`src/rtl/matrix_uart_host_if.sv`:
```
// Host-side bundle of the matrix UART initiator: operand load, start/status,
// serial pins and the result read port.
interface matrix_uart_host_if;
  logic       load_we;
  logic [4:0] load_addr;
  logic [7:0] load_data;
  logic       start;
  logic       tx;
  logic       rx;
  logic [3:0] res_addr;
  logic [7:0] res_data;
  logic [3:0] rx_count;
  logic       busy;
  logic       done;
  logic       err_frame;
  logic       err_timeout;

  modport master (
    output load_we, load_addr, load_data, start, rx, res_addr,
    input  tx, res_data, rx_count, busy, done, err_frame, err_timeout
  );

  modport slave (
    input  load_we, load_addr, load_data, start, rx, res_addr,
    output tx, res_data, rx_count, busy, done, err_frame, err_timeout
  );
endinterface

```
`src/rtl/matrix_uart_host.sv`:
```
// Sends an 18-byte operand buffer (A then B) as 8N1 frames, then collects the
// 9 result bytes from the multiplier; results readable with one cycle latency.
module matrix_uart_host #(
  parameter int CLOCK_RATE     = 100000000,
  parameter int BAUD_RATE      = 9600,
  parameter int GAP_CYCLES     = 12500,
  parameter int TIMEOUT_CYCLES = 50000000
) (
  input logic               clk,
  input logic               rst_n,
  matrix_uart_host_if.slave bus
);

  localparam int          CLKS_PER_BIT = CLOCK_RATE / BAUD_RATE;
  localparam logic [31:0] BIT_M1       = 32'(CLKS_PER_BIT - 1);
  localparam logic [31:0] HALF_M1      = 32'(CLKS_PER_BIT / 2 - 1);
  localparam logic [31:0] GAP_M1       = 32'(GAP_CYCLES - 1);
  localparam logic [31:0] TO_M1        = 32'(TIMEOUT_CYCLES - 1);

  typedef enum logic [2:0] {IDLE, SEND, GAP, RECV, FINISH} state_t;

  state_t      state;
  logic [7:0]  op_buf  [18];
  logic [7:0]  res_buf [9];
  logic [4:0]  byte_idx;
  logic [3:0]  bit_idx;
  logic [31:0] cnt;
  logic        tx_q, busy_q, done_q, err_frame_q, err_timeout_q;
  logic [3:0]  rx_count_q;
  logic [7:0]  res_data_q;

  logic        rx_s1, rx_s2, rx_prev;
  logic        r_act;
  logic [3:0]  r_bit;
  logic [31:0] r_cnt;
  logic [7:0]  r_shift;
  logic [31:0] idle_cnt;

  assign bus.tx          = tx_q;
  assign bus.busy        = busy_q;
  assign bus.done        = done_q;
  assign bus.err_frame   = err_frame_q;
  assign bus.err_timeout = err_timeout_q;
  assign bus.rx_count    = rx_count_q;
  assign bus.res_data    = res_data_q;

  // rx_prev trails the synchronised line by one cycle for falling-edge detection
  always_ff @(posedge clk or negedge rst_n) begin
    if (!rst_n) begin
      rx_s1   <= 1'b1;
      rx_s2   <= 1'b1;
      rx_prev <= 1'b1;
    end else begin
      rx_s1   <= bus.rx;
      rx_s2   <= rx_s1;
      rx_prev <= rx_s2;
    end
  end

  always_ff @(posedge clk or negedge rst_n) begin
    if (!rst_n) begin
      state         <= IDLE;
      for (int i = 0; i < 18; i++) op_buf[i] <= 8'd0;
      for (int i = 0; i < 9; i++) res_buf[i] <= 8'd0;
      byte_idx      <= 5'd0;
      bit_idx       <= 4'd0;
      cnt           <= 32'd0;
      tx_q          <= 1'b1;
      busy_q        <= 1'b0;
      done_q        <= 1'b0;
      err_frame_q   <= 1'b0;
      err_timeout_q <= 1'b0;
      rx_count_q    <= 4'd0;
      res_data_q    <= 8'd0;
      r_act         <= 1'b0;
      r_bit         <= 4'd0;
      r_cnt         <= 32'd0;
      r_shift       <= 8'd0;
      idle_cnt      <= 32'd0;
    end else begin
      done_q     <= 1'b0;
      res_data_q <= (bus.res_addr < 4'd9) ? res_buf[bus.res_addr] : 8'd0;
      case (state)
        IDLE: begin
          busy_q <= 1'b0;
          if (bus.load_we && bus.load_addr < 5'd18)
            op_buf[bus.load_addr] <= bus.load_data;
          if (bus.start) begin
            state         <= SEND;
            busy_q        <= 1'b1;
            tx_q          <= 1'b0;
            byte_idx      <= 5'd0;
            bit_idx       <= 4'd0;
            cnt           <= 32'd0;
            err_frame_q   <= 1'b0;
            err_timeout_q <= 1'b0;
            rx_count_q    <= 4'd0;
            for (int i = 0; i < 9; i++) res_buf[i] <= 8'd0;
          end
        end
        SEND: begin
          if (cnt == BIT_M1) begin
            cnt <= 32'd0;
            if (bit_idx == 4'd9) begin
              if (byte_idx == 5'd17) begin
                state    <= RECV;
                r_act    <= 1'b0;
                idle_cnt <= 32'd0;
              end else begin
                state <= GAP;
              end
            end else begin
              // bit_idx 0 is the start bit, 1..8 carry data bits 0..7
              bit_idx <= bit_idx + 4'd1;
              tx_q    <= (bit_idx == 4'd8) ? 1'b1 : op_buf[byte_idx][bit_idx[2:0]];
            end
          end else begin
            cnt <= cnt + 32'd1;
          end
        end
        GAP: begin
          if (cnt == GAP_M1) begin
            cnt      <= 32'd0;
            byte_idx <= byte_idx + 5'd1;
            bit_idx  <= 4'd0;
            tx_q     <= 1'b0;
            state    <= SEND;
          end else begin
            cnt <= cnt + 32'd1;
          end
        end
        RECV: begin
          if (idle_cnt == TO_M1) begin
            err_timeout_q <= 1'b1;
            state         <= FINISH;
          end else begin
            idle_cnt <= idle_cnt + 32'd1;
          end
          if (!r_act) begin
            if (rx_prev && !rx_s2) begin
              r_act <= 1'b1;
              r_cnt <= 32'd0;
              r_bit <= 4'd0;
            end
          end else if ((r_bit == 4'd0 && r_cnt == HALF_M1) ||
                       (r_bit != 4'd0 && r_cnt == BIT_M1)) begin
            r_cnt <= 32'd0;
            if (r_bit == 4'd0) begin
              // a start bit that is high again at mid-bit was only a glitch
              if (rx_s2) begin
                r_act <= 1'b0;
              end else begin
                r_bit    <= 4'd1;
                idle_cnt <= 32'd0;
              end
            end else if (r_bit < 4'd9) begin
              r_shift <= {rx_s2, r_shift[7:1]};
              r_bit   <= r_bit + 4'd1;
            end else begin
              r_act <= 1'b0;
              if (rx_s2) begin
                res_buf[rx_count_q] <= r_shift;
                rx_count_q          <= rx_count_q + 4'd1;
                if (rx_count_q == 4'd8) state <= FINISH;
              end else begin
                err_frame_q <= 1'b1;
              end
            end
          end else begin
            r_cnt <= r_cnt + 32'd1;
          end
        end
        FINISH: begin
          done_q <= 1'b1;
          state  <= IDLE;
        end
        default: state <= IDLE;
      endcase
    end
  end

endmodule

```
`src/flat_wrapper.sv`:
```
// flat-port wrapper written by rule: the top's interface ports become plain ports
module matrix_uart_host_flat 
#(
  parameter int CLOCK_RATE     = 100000000,
  parameter int BAUD_RATE      = 9600,
  parameter int GAP_CYCLES     = 12500,
  parameter int TIMEOUT_CYCLES = 50000000
)
  (clk, rst_n, bus_load_we, bus_load_addr, bus_load_data, bus_start, bus_rx, bus_res_addr, bus_tx, bus_res_data, bus_rx_count, bus_busy, bus_done, bus_err_frame, bus_err_timeout);
  matrix_uart_host_if bus_i ();
  input logic clk;
  input logic rst_n;
  input wire logic [$bits(bus_i.load_we)-1:0] bus_load_we;
  input wire logic [$bits(bus_i.load_addr)-1:0] bus_load_addr;
  input wire logic [$bits(bus_i.load_data)-1:0] bus_load_data;
  input wire logic [$bits(bus_i.start)-1:0] bus_start;
  input wire logic [$bits(bus_i.rx)-1:0] bus_rx;
  input wire logic [$bits(bus_i.res_addr)-1:0] bus_res_addr;
  output wire logic [$bits(bus_i.tx)-1:0] bus_tx;
  output wire logic [$bits(bus_i.res_data)-1:0] bus_res_data;
  output wire logic [$bits(bus_i.rx_count)-1:0] bus_rx_count;
  output wire logic [$bits(bus_i.busy)-1:0] bus_busy;
  output wire logic [$bits(bus_i.done)-1:0] bus_done;
  output wire logic [$bits(bus_i.err_frame)-1:0] bus_err_frame;
  output wire logic [$bits(bus_i.err_timeout)-1:0] bus_err_timeout;
  assign bus_i.load_we = bus_load_we;
  assign bus_i.load_addr = bus_load_addr;
  assign bus_i.load_data = bus_load_data;
  assign bus_i.start = bus_start;
  assign bus_i.rx = bus_rx;
  assign bus_i.res_addr = bus_res_addr;
  assign bus_tx = bus_i.tx;
  assign bus_res_data = bus_i.res_data;
  assign bus_rx_count = bus_i.rx_count;
  assign bus_busy = bus_i.busy;
  assign bus_done = bus_i.done;
  assign bus_err_frame = bus_i.err_frame;
  assign bus_err_timeout = bus_i.err_timeout;
  matrix_uart_host #(.CLOCK_RATE(CLOCK_RATE), .BAUD_RATE(BAUD_RATE), .GAP_CYCLES(GAP_CYCLES), .TIMEOUT_CYCLES(TIMEOUT_CYCLES)) u_core (.clk(clk), .rst_n(rst_n), .bus(bus_i));
endmodule
```
`config.mk`:
```
export PLATFORM = asap7
export DESIGN_NAME = matrix_uart_host_flat
export DESIGN_NICKNAME = d
export VERILOG_FILES = /design/src/rtl/matrix_uart_host_if.sv /design/src/rtl/matrix_uart_host.sv /design/src/flat_wrapper.sv
export SDC_FILE = /design/constraint.sdc
export NUM_CORES = 1
export LEC_CHECK = 0
export BUFFER_PORTS_ARGS = -buffer_cell BUFx2_ASAP7_75t_R
export CAP_MARGIN = 20
export CORE_MARGIN = 1
export CORE_UTILIZATION = 50
export CORNER = BC
export DETAILED_ROUTE_END_ITERATION = 16
export PLACE_DENSITY = 0.8
export SETUP_SLACK_MARGIN = 50.0
export SLEW_MARGIN = 40
export SYNTH_ARGS = -nofsm -noshare
export SYNTH_HDL_FRONTEND = slang
export SYNTH_SLANG_ARGS = --single-unit
```
`constraint.sdc`:
```
# times in ps, capacitances in fF
create_clock -name clk -period 240 [get_ports clk]
set_input_delay 36 -clock clk [delete_from_list [all_inputs] [get_ports clk]]
set_output_delay 36 -clock clk [all_outputs]
set_load 0.5 [all_outputs]
```
`asap7_excerpts/config.mk`:
```
# From asap7/config.mk (excerpt)
# A value set with ?= is a default, which the design's own settings replace.
export DONT_USE_CELLS          = *x1p*_ASAP7* *xp*_ASAP7*
export DONT_USE_CELLS          += SDF* ICG*
export IO_PLACER_H             ?= M4
export IO_PLACER_V             ?= M5
export MIN_ROUTING_LAYER       ?= M2
export MIN_CLK_ROUTING_LAYER   ?= M4
export MAX_ROUTING_LAYER       ?= M7
```
`asap7_excerpts/tech.lef`:
```
# From asap7/lef/asap7_tech_1x_201209.lef (excerpt)
LAYER M1
  TYPE ROUTING ;
  DIRECTION VERTICAL ;
  PITCH 0.036 ;
  WIDTH 0.018 ;
END M1
LAYER M2
  TYPE ROUTING ;
  DIRECTION HORIZONTAL ;
  WIDTH 0.018 ;
  PITCH 0.045 0.036 ;
END M2
LAYER M3
  TYPE ROUTING ;
  DIRECTION VERTICAL ;
  PITCH 0.036 ;
  WIDTH 0.018 ;
END M3
LAYER M4
  TYPE ROUTING ;
  DIRECTION HORIZONTAL ;
  PITCH 0.048 ;
  WIDTH 0.024 ;
END M4
LAYER M5
  TYPE ROUTING ;
  DIRECTION VERTICAL ;
  PITCH 0.048 ;
  WIDTH 0.024 ;
END M5
LAYER M6
  TYPE ROUTING ;
  DIRECTION HORIZONTAL ;
  PITCH 0.064 ;
  WIDTH 0.032 ;
END M6
LAYER M7
  TYPE ROUTING ;
  DIRECTION VERTICAL ;
  PITCH 0.064 ;
  WIDTH 0.032 ;
  TYPE ROUTING ;
  DIRECTION VERTICAL ;
END M7
# From asap7/lef/asap7sc7p5t_28_R_1x_220121a.lef (excerpt)
SITE asap7sc7p5t
  CLASS CORE ;
  SIZE 0.054 BY 0.270 ;
END asap7sc7p5t
```
`asap7_excerpts/setRC.tcl`:
```
# From asap7/setRC.tcl (excerpt)
# Resistance in kohm and capacitance in fF, per um of wire. Final timing uses extracted values instead.
set_layer_rc -layer M2 -resistance 4.62311E-02 -capacitance 1.84542E-01
set_layer_rc -layer M3 -resistance 3.63251E-02 -capacitance 1.53955E-01
set_layer_rc -layer M4 -resistance 2.03083E-02 -capacitance 1.89434E-01
set_layer_rc -layer M5 -resistance 1.93005E-02 -capacitance 1.71593E-01
set_layer_rc -layer M6 -resistance 1.18619E-02 -capacitance 1.76146E-01
set_layer_rc -layer M7 -resistance 1.25311E-02 -capacitance 1.47030E-01
set_wire_rc -signal -resistance 3.23151E-02 -capacitance 1.73323E-01
set_wire_rc -clock -resistance 5.13971E-02 -capacitance 1.44549E-01
```
`asap7_excerpts/cells.lib`:
```
/* Parts of the Liberty data used for synthesis and timing (excerpt, values as in the source). It
   holds, for a selection of cell families, the type with the most total area after synthesis of run
   1. It also covers part of the worst setup path after layout of run 1. Delay tables are given for
   some arcs of that path. Further tables are examples, with their first few index points only. All
   files have the units and conditions of the first. Everything else is left out. */
/* asap7/lib/NLDM/asap7sc7p5t_AO_RVT_FF_nldm_211120.lib.gz */
library (asap7sc7p5t_AO_RVT_FF_nldm_211120) {
  delay_model : table_lookup;
  capacitive_load_unit (1,ff);
  leakage_power_unit : "1pW";
  time_unit : "1ps";
  voltage_unit : "1V";
  nom_temperature : 0;
  nom_voltage : 0.77;
  operating_conditions (PVT_0P77V_0C) {
    process : 1;
    temperature : 0;
    voltage : 0.77;
  }
  cell (AO21x1_ASAP7_75t_R) {
    area : 0.08748;
    leakage_power () {
      value : 82.0151;
    }
    pin (Y) {
      direction : output;
      function : "(A1 * A2) + (B)";
    }
    pin (A1) {
      direction : input;
      capacitance : 0.620008;
      rise_capacitance : 0.620008;
      fall_capacitance : 0.611597;
    }
    pin (A2) {
      direction : input;
      capacitance : 0.634173;
      rise_capacitance : 0.634173;
      fall_capacitance : 0.634001;
    }
    pin (B) {
      direction : input;
      capacitance : 0.634463;
      rise_capacitance : 0.626818;
      fall_capacitance : 0.634463;
    }
  }
}
/* asap7/lib/NLDM/asap7sc7p5t_OA_RVT_FF_nldm_211120.lib.gz */
library (asap7sc7p5t_OA_RVT_FF_nldm_211120) {
  cell (OAI22x1_ASAP7_75t_R) {
    area : 0.1458;
    leakage_power () {
      value : 120.078;
    }
    pin (Y) {
      direction : output;
      function : "(!A1 * !A2) + (!B1 * !B2)";
    }
    pin (A1) {
      direction : input;
      capacitance : 1.19764;
      rise_capacitance : 1.18129;
      fall_capacitance : 1.19764;
    }
    pin (A2) {
      direction : input;
      capacitance : 1.33519;
      rise_capacitance : 1.33519;
      fall_capacitance : 1.33423;
    }
    pin (B1) {
      direction : input;
      capacitance : 1.10439;
      rise_capacitance : 1.10301;
      fall_capacitance : 1.10439;
    }
    pin (B2) {
      direction : input;
      capacitance : 1.24926;
      rise_capacitance : 1.24926;
      fall_capacitance : 1.23281;
    }
  }
}
/* asap7/lib/NLDM/asap7sc7p5t_SIMPLE_RVT_FF_nldm_211120.lib.gz */
library (asap7sc7p5t_SIMPLE_RVT_FF_nldm_250407) {
  lu_table_template (delay_template_7x7) {
    variable_1 : input_net_transition;
    variable_2 : total_output_net_capacitance;
  }
  cell (NAND2x1_ASAP7_75t_R) {
    area : 0.08748;
    cell_leakage_power : 73.0228;
    leakage_power () {
      value : 73.0228;
    }
    pin (Y) {
      direction : output;
      function : "(!A) + (!B)";
    }
    pin (A) {
      direction : input;
      capacitance : 1.07898;
      rise_capacitance : 1.07898;
      fall_capacitance : 1.04531;
    }
    pin (B) {
      direction : input;
      capacitance : 1.08055;
      rise_capacitance : 1.07894;
      fall_capacitance : 1.08055;
    }
  }
  cell (NOR2x1_ASAP7_75t_R) {
    area : 0.08748;
    cell_leakage_power : 45.8729;
    leakage_power () {
      value : 45.8729;
    }
    pin (Y) {
      direction : output;
      function : "(!A * !B)";
    }
    pin (A) {
      direction : input;
      capacitance : 1.08944;
      rise_capacitance : 1.05275;
      fall_capacitance : 1.08944;
    }
    pin (B) {
      direction : input;
      capacitance : 1.10419;
      rise_capacitance : 1.10419;
      fall_capacitance : 1.10223;
    }
  }
  cell (OR4x1_ASAP7_75t_R) {
    area : 0.10206;
    pin (Y) {
      direction : output;
      function : "(A) + (B) + (C) + (D)";
      timing () {
        related_pin : "A";
        timing_sense : positive_unate;
        timing_type : combinational;
        cell_fall (delay_template_7x7) {
          index_1 ("5, 10, 20, 40, 80, 160, 320");
          index_2 ("0.72, 1.44, 2.88, 5.76, 11.52, 23.04, 46.08");
          values ( \
            "21.6998, 24.5747, 29.284, 37.2037, 51.3206, 78.2612, 131.569", \
            "22.7491, 25.6279, 30.3266, 38.2458, 52.3677, 79.3021, 132.608", \
            "25.4538, 28.3186, 33.0125, 40.9382, 55.0602, 81.9959, 135.314", \
            "30.3312, 33.297, 38.0753, 46.0905, 60.2347, 87.1943, 140.498", \
            "37.6556, 40.5978, 45.3613, 53.4889, 67.9403, 95.1434, 148.431", \
            "48.9856, 52.0806, 56.9736, 65.1252, 79.5009, 106.748, 160.398", \
            "67.2928, 70.6477, 75.931, 84.2752, 98.6505, 125.812, 179.486" \
          );
        }
      }
    }
    pin (A) {
      direction : input;
      capacitance : 0.65693;
      rise_capacitance : 0.65693;
      fall_capacitance : 0.65538;
    }
    pin (B) {
      direction : input;
      capacitance : 0.613645;
      rise_capacitance : 0.602144;
      fall_capacitance : 0.613645;
    }
    pin (C) {
      direction : input;
      capacitance : 0.612334;
      rise_capacitance : 0.599666;
      fall_capacitance : 0.612334;
    }
    pin (D) {
      direction : input;
      capacitance : 0.630443;
      rise_capacitance : 0.61667;
      fall_capacitance : 0.630443;
    }
  }
  cell (XOR2x2_ASAP7_75t_R) {
    area : 0.16038;
    pin (Y) {
      direction : output;
      function : "(A * !B) + (!A * B)";
      timing () {
        related_pin : "A";
        timing_sense : non_unate;
        timing_type : combinational;
        cell_rise (delay_template_7x7) {
          index_1 ("5, 10, 20, 40, 80, 160, 320");
          index_2 ("1.44, 2.88, 5.76, 11.52, 23.04, 46.08, 92.16");
          values ( \
            "23.4709, 26.0977, 30.5693, 38.6187, 54.0005, 84.4399, 145.205", \
            "24.9618, 27.5928, 32.0635, 40.1134, 55.4939, 85.9426, 146.701", \
            "27.5547, 30.1879, 34.6614, 42.7134, 58.1006, 88.5449, 149.304", \
            "31.3886, 34.001, 38.463, 46.5056, 61.9142, 92.3565, 153.093", \
            "37.0121, 39.6316, 44.0942, 52.1406, 67.5065, 97.9539, 158.701", \
            "45.4209, 48.0438, 52.5235, 60.5976, 75.9754, 106.402, 167.142", \
            "58.165, 60.816, 65.3113, 73.4073, 88.825, 119.302, 180.009" \
          );
        }
      }
    }
    pin (A) {
      direction : input;
      capacitance : 0.995826;
      rise_capacitance : 0.918719;
      fall_capacitance : 0.995826;
    }
    pin (B) {
      direction : input;
      capacitance : 1.08174;
      rise_capacitance : 1.08174;
      fall_capacitance : 1.0752;
    }
  }
}
/* asap7/lib/NLDM/asap7sc7p5t_SEQ_RVT_FF_nldm_220123.lib */
library (asap7sc7p5t_SEQ_RVT_FF_nldm_220123) {
  power_lut_template (passive_power_template_7x1) {
    variable_1 : input_transition_time;
  }
  cell (DFFASRHQNx1_ASAP7_75t_R) {
    area : 0.37908;
    leakage_power () {
      value : 190.671;
    }
    pin (QN) {
      direction : output;
      function : "IQN";
    }
    pin (CLK) {
      direction : input;
      capacitance : 0.503152;
      rise_capacitance : 0.503152;
      fall_capacitance : 0.502958;
      internal_power () {
        when : "(!D * !RESETN * !SETN * !QN)";
        rise_power (passive_power_template_7x1) {
          index_1 ("5, 10, 20");
          values ( \
            "0.3345, 0.32966, 0.324972" \
          );
        }
      }
    }
    pin (D) {
      direction : input;
      capacitance : 0.623429;
      rise_capacitance : 0.623429;
      fall_capacitance : 0.620511;
    }
    pin (RESETN) {
      direction : input;
      capacitance : 0.802909;
      rise_capacitance : 0.802909;
      fall_capacitance : 0.800303;
    }
    pin (SETN) {
      direction : input;
      capacitance : 1.16446;
      rise_capacitance : 1.16211;
      fall_capacitance : 1.16446;
    }
    ff (IQN,IQNN) {
      clear : "!SETN";
      clocked_on : "CLK";
      next_state : "!D";
      preset : "!RESETN";
    }
  }
}
```
**The excerpt's cells in the synthesized netlist of run 1**

Cells by type:

| library cell | number | area of all instances (um^2) |
|---|---|---|
| DFFASRHQNx1 | 357 | 135.332 |
| AO21x1 | 185 | 16.184 |
| NAND2x1 | 142 | 12.422 |
| NOR2x1 | 138 | 12.072 |
| OAI22x1 | 68 | 9.914 |
| OR4x1 | 55 | 5.613 |
| XOR2x2 | 29 | 4.651 |
| other types (31) | 905 | 81.561 |
| total | 1,879 | 277.749 |

**Worst setup path after layout of run 1, arc by arc**

Loads are pin plus wire capacitance. Wire resistance can move a delay away from a plain table lookup.

- Kind: register -> register
- Launch clock arrival: 69.1 ps

Arcs:

| library cell | arc | edge in and out | input wire delay (ps) | slew at the input (ps) | output load (fF) | arc delay (ps) | arrival at the output (ps) |
|---|---|---|---|---|---|---|---|
| DFFASRHQNx1 | CLK -> QN | rise -> fall | 0.0 | 14.4 | 1.63 | 44.0 | 113.1 |
| OR5x1 | E -> Y | fall -> fall | 0.2 | 20.3 | 1.82 | 38.3 | 151.6 |
| OR5x1 | B -> Y | fall -> fall | 0.3 | 17.7 | 1.30 | 32.7 | 184.5 |
| OR4x1 | A -> Y | fall -> fall | 0.2 | 14.5 | 2.90 | 31.4 | 216.1 |
| OA21x2 | A2 -> Y | fall -> fall | 0.5 | 21.5 | 5.37 | 26.9 | 243.4 |
| OR5x1 | A -> Y | fall -> fall | 1.2 | 19.7 | 1.85 | 32.8 | 277.5 |
| XOR2x2 | A -> Y | fall -> rise | 0.1 | 18.2 | 0.70 | 25.7 | 303.4 |
| AND2x2 | B -> Y | rise -> rise | 0.1 | 6.7 | 0.74 | 13.8 | 317.2 |

- Arrival time: 317.3 ps
- Data required time: 291.1 ps
- Path slack: -26.2 ps

==> results of run 1 <==
## per-stage QoR
stage	util (%)	setup TNS (ps)	cells	hold WS, ps	setup slack (ps)
floorplan	-	-1410	2235	10.2	-34.1
global route	64.0	-3775	2698	5.60	-30.3
CTS	62.8	-1290	2676	2.11	-22.0
finish	64.0	-2575	2698	7.49	-26.2
global placement	58.3	-505	2546	32.8	-20.1
detailed placement	58.3	-831	2546	32.8	-24.0
## layout by cell type, fill, tap and decap left out, types with 17 or more instances in the layout
master / n
DFFASRHQNx1: 357
TIEHIx1: 357
BUFx3: 227
AO21x1: 185
NAND2x1: 126
INVx1: 122
OR3x1: 99
BUFx6f: 82
OA211x2: 78
AND2x2: 76
NOR2x2: 75
OAI22x1: 68
NOR2x1: 63
OA21x2: 60
OAI21x1: 59
OR4x1: 54
BUFx2: 54
AND3x1: 52
OR2x2: 44
AND2x4: 35
XOR2x2: 29
OR5x1: 24
BUFx16f: 18
NAND2x2: 17
AOI21x1: 17
## kinds of logic after synthesis
kind of cell	after synthesis	synth area share, %
other cells	1	0.0157
buf+inv	268	5.77
simple gates	717	23.4
xor+xnor	39	2.25
compound gates	497	19.8
flops	357	48.7
## final timing paths
path | from | endpoint | slack [ps]
setup / recovery | u_core.cnt[3] | u_core.idle_cnt[4] | -26
hold / removal | bus_load_data[4] | u_core.op_buf[28] | 7
setup reg to reg | u_core.cnt[3] | u_core.idle_cnt[4] | -26
hold reg to reg | u_core.rx_s1 | u_core.rx_s2 | 31
max in group asynchronous | rst_n | u_core.op_buf[16] | 119
min in group asynchronous | rst_n | u_core.res_buf[66] | 20
## metal layers
| metal | vias to the layer above | GRT usage (%) |
|---|---|---|
| M1 | 7410 | - |
| M2 | 11700 | 27.6 |
| M3 | 1696 | 24.8 |
| M4 | 92 | 1.99 |
| M5 | 0 | 1.52 |
| M6 | 0 | 0.00966 |
| M7 | - | 0.0172 |
## flip-flops by register name, indices dropped and copies added, names as in the netlist
signal and cells:
u_core.rx_s1 1, u_core.idle_cnt 32, u_core.bus.busy 1, u_core.rx_s2 1
u_core.res_buf 72, u_core.r_act 1, u_core.state 3, u_core.op_buf 144
u_core.bit_idx 4, u_core.byte_idx 5, u_core.bus.tx 1, u_core.cnt 32
u_core.r_shift 8, u_core.rx_prev 1, u_core.bus.rx_count 4, u_core.r_bit 4
u_core.bus.err_frame 1, u_core.r_cnt 32, u_core.bus.done 1, u_core.bus.res_data 8
u_core.bus.err_timeout 1
## layout make-up
type / instances / area, µm² / share of cell area [%]
multi-input combinational: 1267 / 138 / 39.7
sequential: 357 / 135 / 38.8
timing repair buffer: 379 / 40.4 / 11.6
tie: 357 / 15.6 / 4.47
clock buffer: 28 / 7.49 / 2.15
inverter: 131 / 5.90 / 1.69
tap: 172 / 5.02 / 1.44
clock inverter: 7 / 0.831 / 0.238
## power by group
part           total (mW)  leakage, nW  internal, mW  switching (mW)
Combinational        3.68          165          1.97            1.71
Clock                1.70         7.86         0.893           0.812
Sequential           2.72         39.9          2.32           0.395
Total                8.10          213          5.19            2.91
## critical path, stage by stage (launching register included)
cell and delay, ps:
DFFASRHQNx1 44, OR5x1 38, OR5x1 33, OR4x1 31, OA21x2 27, OR5x1 33
XOR2x2 26, AND2x2 14
## repair_timing
action                                 4_1_cts  5_1_grt
cloned                                      23        2
pin swaps                                  101       31
setup endpoints to repair                  347      347
gates resized for setup                    154       81
hold buffers                                18        0
setup buffers                               54       20
endpoints found under the hold margin      192        0
==> flow_results.xml, run 1 <==
<?xml version="1.0" encoding="UTF-8"?>
<metrics>
  <group name="timing">
    <metric name="maxSlewHeadroom" unit="%">30.2</metric>
    <metric name="layout_setup_ws" unit="ps">-26.2</metric>
    <metric name="min_period_over_period" unit="%">111</metric>
    <metric name="finalSetupViolations" unit="">283</metric>
    <metric name="rsz0062_at_grt" unit="">yes</metric>
    <metric name="clock.fmax" unit="GHz">3.76</metric>
    <metric name="period_needed" unit="ps">266</metric>
    <metric name="final_number_of_hold_violating_endpoints" unit="">0</metric>
    <metric name="timing_worst_slew_pin_value" unit="ps">223</metric>
    <metric name="final.setup_skew" unit="ps">8.57</metric>
    <metric name="timing_max_transition_violations_final" unit="">0</metric>
  </group>
  <group name="layout">
    <metric name="fin_area" unit="µm²">349</metric>
    <metric name="drive_above_1_share" unit="%">35.7</metric>
    <metric name="antennaDiodeCount" unit="">0</metric>
    <metric name="syn_to_final_growth" unit="%">25.6</metric>
    <metric name="final_nets" unit="">2535</metric>
    <metric name="nFillCells" unit="">2320</metric>
  </group>
  <group name="power">
    <metric name="vdd_drop_max" unit="mV">9.23</metric>
    <metric name="design_power_total" unit="mW">8.10</metric>
    <metric name="leakage" unit="nW">213</metric>
    <metric name="power.density_cell_area" unit="mW/mm²">23200</metric>
  </group>
  <group name="placed_design">
    <metric name="placed_wire_length_estimate" unit="µm">3990</metric>
    <metric name="placedInstanceArea" unit="µm²">318</metric>
    <metric name="gp_routability_congestion" unit="">0.587</metric>
    <metric name="place.port_buffers" unit="">38</metric>
  </group>
  <group name="grt">
    <metric name="gr-usage-all-layers" unit="%">11.5</metric>
    <metric name="grt_remaining_overflow" unit="">0</metric>
    <metric name="largest_net_degree_at_the_start_of_global_routing" unit="">80</metric>
    <metric name="grt_pass1_wl" unit="µm">9850</metric>
    <metric name="first_global_vias" unit="">18800</metric>
  </group>
  <group name="routing">
    <metric name="route.detailed.wl_per_inst" unit="µm">2.35</metric>
    <metric name="first_iter_violations" unit="">501</metric>
    <metric name="drc_violations" unit="">0</metric>
    <metric name="first_pass_iters" unit="">4</metric>
    <metric name="dr_wl_m3" unit="µm">3360</metric>
    <metric name="routed-via-count" unit="">20900</metric>
    <metric name="highest-signal-layer" unit="">M5</metric>
    <metric name="m2Wirelength" unit="µm">1990</metric>
    <metric name="drtAntennaViolNets" unit="">0</metric>
    <metric name="wirelength" unit="µm">6340</metric>
    <metric name="wl_m4" unit="µm">896</metric>
    <metric name="viasPerCell" unit="">7.76</metric>
  </group>
  <group name="die">
    <metric name="dieArea" unit="µm²">654</metric>
    <metric name="design.portCount" unit="">39</metric>
    <metric name="floorplan.rows" unit="">86</metric>
    <metric name="die_w" unit="µm">25.6</metric>
    <metric name="die_height" unit="µm">25.6</metric>
    <metric name="floorplan.core_area" unit="µm²">545</metric>
    <metric name="initial_utilization" unit="%">50.9</metric>
  </group>
  <group name="worst_setup_path">
    <metric name="worst_setup_path_end_kind" unit="">flop</metric>
    <metric name="timing.critical_path.required" unit="ps">291</metric>
    <metric name="critical_path_class" unit="">reg -&gt; reg</metric>
    <metric name="arrival" unit="ps">317</metric>
    <metric name="reg2regPathDepth" unit="">7</metric>
    <metric name="crit_path_max_fanout" unit="">5</metric>
    <metric name="start_kind" unit="">flop</metric>
  </group>
  <group name="hold_path">
    <metric name="min-delay-path-class" unit="">in -&gt; reg</metric>
    <metric name="count_of_cells_along_the_worst_hold_path" unit="">3</metric>
  </group>
  <group name="logic_synthesis">
    <metric name="ys_top_cells_by_area" unit="">DFFASRHQNx1, AO21x1, NAND2x1</metric>
    <metric name="post_synth_instance_area" unit="µm²">278</metric>
    <metric name="synth_top_area_cell" unit="">DFFASRHQNx1</metric>
    <metric name="ys_async_sr_fraction" unit="%">100</metric>
    <metric name="synthDistinctLibCells" unit="">38</metric>
    <metric name="count_leader_synth" unit="">DFFASRHQNx1</metric>
    <metric name="synth-main-ff-cell" unit="">DFFASRHQNx1</metric>
    <metric name="synth_top_cell_area_share" unit="%">48.7</metric>
    <metric name="yosys_warnings" unit="">1</metric>
    <metric name="synthesis.area_per_instance" unit="µm²">0.148</metric>
    <metric name="synth_seq_cells" unit="">357</metric>
    <metric name="netlist_top_cells_count" unit="">DFFASRHQNx1, AO21x1, NAND2x1</metric>
    <metric name="synth.yosys.seq_area_share" unit="%">48.7</metric>
    <metric name="post_synth_inst_count" unit="">1879</metric>
  </group>
  <group name="clock_tree">
    <metric name="ctsRootBufferMaster" unit="">BUFx8</metric>
    <metric name="clock_tree.htree_level_count" unit="">1</metric>
    <metric name="cts_buffer_depth" unit="">3</metric>
    <metric name="clk_pin_slew_worst_paths" unit="ps">15</metric>
    <metric name="clk-insertion-delay-late" unit="ps">72</metric>
    <metric name="cts_tree" unit="">built</metric>
    <metric name="numClockSinks" unit="">357</metric>
    <metric name="numCtsBuffers" unit="">20</metric>
  </group>
  <group name="flow_run">
    <metric name="drv_cap" unit="">0</metric>
  </group>
  <group name="outcome">
    <metric name="violations" unit="">negative setup slack</metric>
    <metric name="status" unit="">complete, but fails checks</metric>
  </group>
</metrics>
No activity file was read; power rests on OpenSTA's default activity.
==> run 2: changes to the inputs <==
--- a/config.mk
+++ b/config.mk
@@ -5,7 +5,7 @@
 export SDC_FILE = /design/constraint.sdc
 export NUM_CORES = 1
 export LEC_CHECK = 0
-export BUFFER_PORTS_ARGS = -buffer_cell BUFx2_ASAP7_75t_R
+export BUFFER_PORTS_ARGS = -buffer_cell BUFx4_ASAP7_75t_R
 export CAP_MARGIN = 20
 export CORE_MARGIN = 1
 export CORE_UTILIZATION = 50
==> flow_results.xml, run 2 (same netlist as run 1, synthesis figures left out) <==
<?xml version="1.0" encoding="UTF-8"?>
<metrics>
  <group name="timing">
    <metric name="clock.fmax" unit="GHz">3.78</metric>
    <metric name="timing_worst_slew_pin_value" unit="ps">155</metric>
    <metric name="min_period_over_period" unit="%">110</metric>
    <metric name="layout_setup_ws" unit="ps">-24.5</metric>
    <metric name="final_number_of_hold_violating_endpoints" unit="">0</metric>
    <metric name="rsz0062_at_grt" unit="">yes</metric>
    <metric name="period_needed" unit="ps">265</metric>
    <metric name="maxSlewHeadroom" unit="%">51.4</metric>
    <metric name="finalSetupViolations" unit="">130</metric>
    <metric name="final.setup_skew" unit="ps">6.86</metric>
    <metric name="timing_max_transition_violations_final" unit="">0</metric>
  </group>
  <group name="layout">
    <metric name="layout_common_cells" unit="">DFFASRHQNx1, TIEHIx1, BUFx3</metric>
    <metric name="register_name_with_the_most_flops" unit="">u_core.op_buf</metric>
    <metric name="largest_register_ffs" unit="">144</metric>
    <metric name="layout_top_registers" unit="">u_core.op_buf (144), u_core.res_buf (72)</metric>
    <metric name="syn_to_final_growth" unit="%">25.8</metric>
    <metric name="drive_above_1_share" unit="%">36.2</metric>
    <metric name="multi_input_comb_area" unit="µm²">139</metric>
    <metric name="area.sequential" unit="µm²">135</metric>
    <metric name="antennaDiodeCount" unit="">0</metric>
    <metric name="nFillCells" unit="">2355</metric>
    <metric name="utilization" unit="%">64.1</metric>
    <metric name="final_nets" unit="">2529</metric>
  </group>
  <group name="grt">
    <metric name="global_route.usage.m4" unit="%">1.95</metric>
    <metric name="grt_util_m3" unit="%">25.4</metric>
    <metric name="largest_net_degree_at_the_start_of_global_routing" unit="">43</metric>
    <metric name="grt_pass1_wl" unit="µm">9920</metric>
    <metric name="gr-max-usage-layer" unit="">M2</metric>
    <metric name="gr-usage-all-layers" unit="%">11.6</metric>
    <metric name="grt_remaining_overflow" unit="">0</metric>
    <metric name="first_global_vias" unit="">18800</metric>
    <metric name="global_route.usage.m2" unit="%">27.5</metric>
  </group>
  <group name="placed_design">
    <metric name="placed_wire_length_estimate" unit="µm">4010</metric>
    <metric name="place.port_buffers" unit="">38</metric>
    <metric name="gp_routability_congestion" unit="">0.574</metric>
    <metric name="preCtsSetupSlack" unit="ps">-21.5</metric>
  </group>
  <group name="routing">
    <metric name="drtAntennaViolNets" unit="">0</metric>
    <metric name="route.detailed.wl_per_inst" unit="µm">2.36</metric>
    <metric name="first_pass_iters" unit="">4</metric>
    <metric name="drc_violations" unit="">0</metric>
    <metric name="routed-via-count" unit="">20700</metric>
    <metric name="first_iter_violations" unit="">488</metric>
    <metric name="wirelength" unit="µm">6360</metric>
    <metric name="viasPerCell" unit="">7.70</metric>
  </group>
  <group name="hold_path">
    <metric name="min-delay-path-class" unit="">in -&gt; reg</metric>
  </group>
  <group name="die">
    <metric name="floorplan.rows" unit="">86</metric>
    <metric name="floorplan.core_area" unit="µm²">545</metric>
    <metric name="dieArea" unit="µm²">654</metric>
    <metric name="die_w" unit="µm">25.6</metric>
    <metric name="design.portCount" unit="">39</metric>
    <metric name="initial_utilization" unit="%">50.9</metric>
    <metric name="die_height" unit="µm">25.6</metric>
  </group>
  <group name="clock_tree">
    <metric name="clock_tree.htree_level_count" unit="">1</metric>
    <metric name="numCtsBuffers" unit="">20</metric>
    <metric name="numClockSinks" unit="">357</metric>
    <metric name="ctsRootBufferMaster" unit="">BUFx8</metric>
    <metric name="clk_pin_slew_worst_paths" unit="ps">16</metric>
    <metric name="clk-insertion-delay-late" unit="ps">71</metric>
    <metric name="cts_buffer_depth" unit="">3</metric>
    <metric name="cts_tree" unit="">built</metric>
  </group>
  <group name="worst_setup_path">
    <metric name="arrival" unit="ps">319</metric>
    <metric name="start_kind" unit="">flop</metric>
    <metric name="worst_setup_path_end_kind" unit="">flop</metric>
    <metric name="crit_path_max_fanout" unit="">7</metric>
    <metric name="critical_path_class" unit="">reg -&gt; reg</metric>
    <metric name="timing.critical_path.required" unit="ps">295</metric>
  </group>
  <group name="power">
    <metric name="leakage" unit="nW">214</metric>
    <metric name="vdd_drop_max" unit="mV">9.95</metric>
    <metric name="seq_power_share" unit="%">33.7</metric>
    <metric name="combinationalPowerShare" unit="%">44.9</metric>
    <metric name="p_sw" unit="mW">2.89</metric>
    <metric name="power.density_cell_area" unit="mW/mm²">23200</metric>
    <metric name="sw_frac_of_total" unit="%">35.7</metric>
    <metric name="internal-power" unit="mW">5.21</metric>
    <metric name="clock_power_share" unit="%">21.4</metric>
  </group>
  <group name="flow_run">
    <metric name="drv_cap" unit="">0</metric>
  </group>
  <group name="outcome">
    <metric name="violations" unit="">negative setup slack</metric>
    <metric name="status" unit="">complete, but fails checks</metric>
  </group>
</metrics>
run 2: critical path, stage by stage, from the launching register on:
cell and delay (ps):
DFFASRHQNx1 44, OR5x1 36, OR5x1 33, OR4x1 30, OA21x2 27, BUFx3 19
OR3x2 29, OAI21x1 11, AND3x1 18
run 2: area by class of cell:
| class | instances | area share [%] |
|---|---|---|
| clock buffer | 32 | 2.30 |
| clock inverter | 3 | 0.142 |
| inverter | 131 | 1.70 |
| multi-input combinational | 1266 | 39.8 |
| sequential | 357 | 38.7 |
| tap | 172 | 1.43 |
| tie | 357 | 4.47 |
| timing repair buffer | 374 | 11.4 |
run 2: power by group through the flow:
stage	Combinational (mW)	Clock (mW)	Sequential (mW)
after floorplan	2.47	0	2.67
after global placement	3.00	0	2.67
after detailed placement	3.04	0	2.68
after CTS	3.41	1.74	2.68
after global routing	3.75	1.79	2.74
final	3.64	1.73	2.72
run 2: worst paths after layout:
kind / end / cells past startpoint / from / slack [ps]
worst min register to register: u_core.rx_s2 / 1 / u_core.rx_s1 / 29
min in group asynchronous: u_core.bus.tx / 4 / rst_n / 14
worst max-delay path: u_core.idle_cnt[20] / 8 / u_core.cnt[3] / -25
worst max register to register: u_core.idle_cnt[20] / 8 / u_core.cnt[3] / -25
worst min-delay path: u_core.rx_s1 / 4 / bus_rx / 6
max in group asynchronous: u_core.bit_idx[1] / 5 / rst_n / 152
run 2: metal layers:
metal	part of all wire, %	wire length [µm]
M2	30	1920
M3	54	3410
M4	14	910
M5	1.8	114
M6	0.031	2
M7	0	0
run 2: timing repair:
item	in CTS	in global routing
pin swaps	134	44
hold buffers	18	0
setup endpoints to repair	347	347
gates resized for setup	178	77
cloned	20	3
setup buffers	64	13
hold endpoints to repair	184	0
run 2: per-stage QoR:
step           hold slack (ps)  total power, mW  setup TNS, ps  instance area [µm²]  std cells
2_1_floorplan             10.2             5.14          -1410                  301       2235
3_3_place_gp              31.6             5.68           -608                  318       2539
3_5_place_dp              31.3             5.72           -944                  318       2539
4_1_cts                   1.95             7.83           -728                  344       2676
5_1_grt                   2.79             8.28          -1724                  350       2692
6_report                  6.43             8.09          -1042                  350       2692
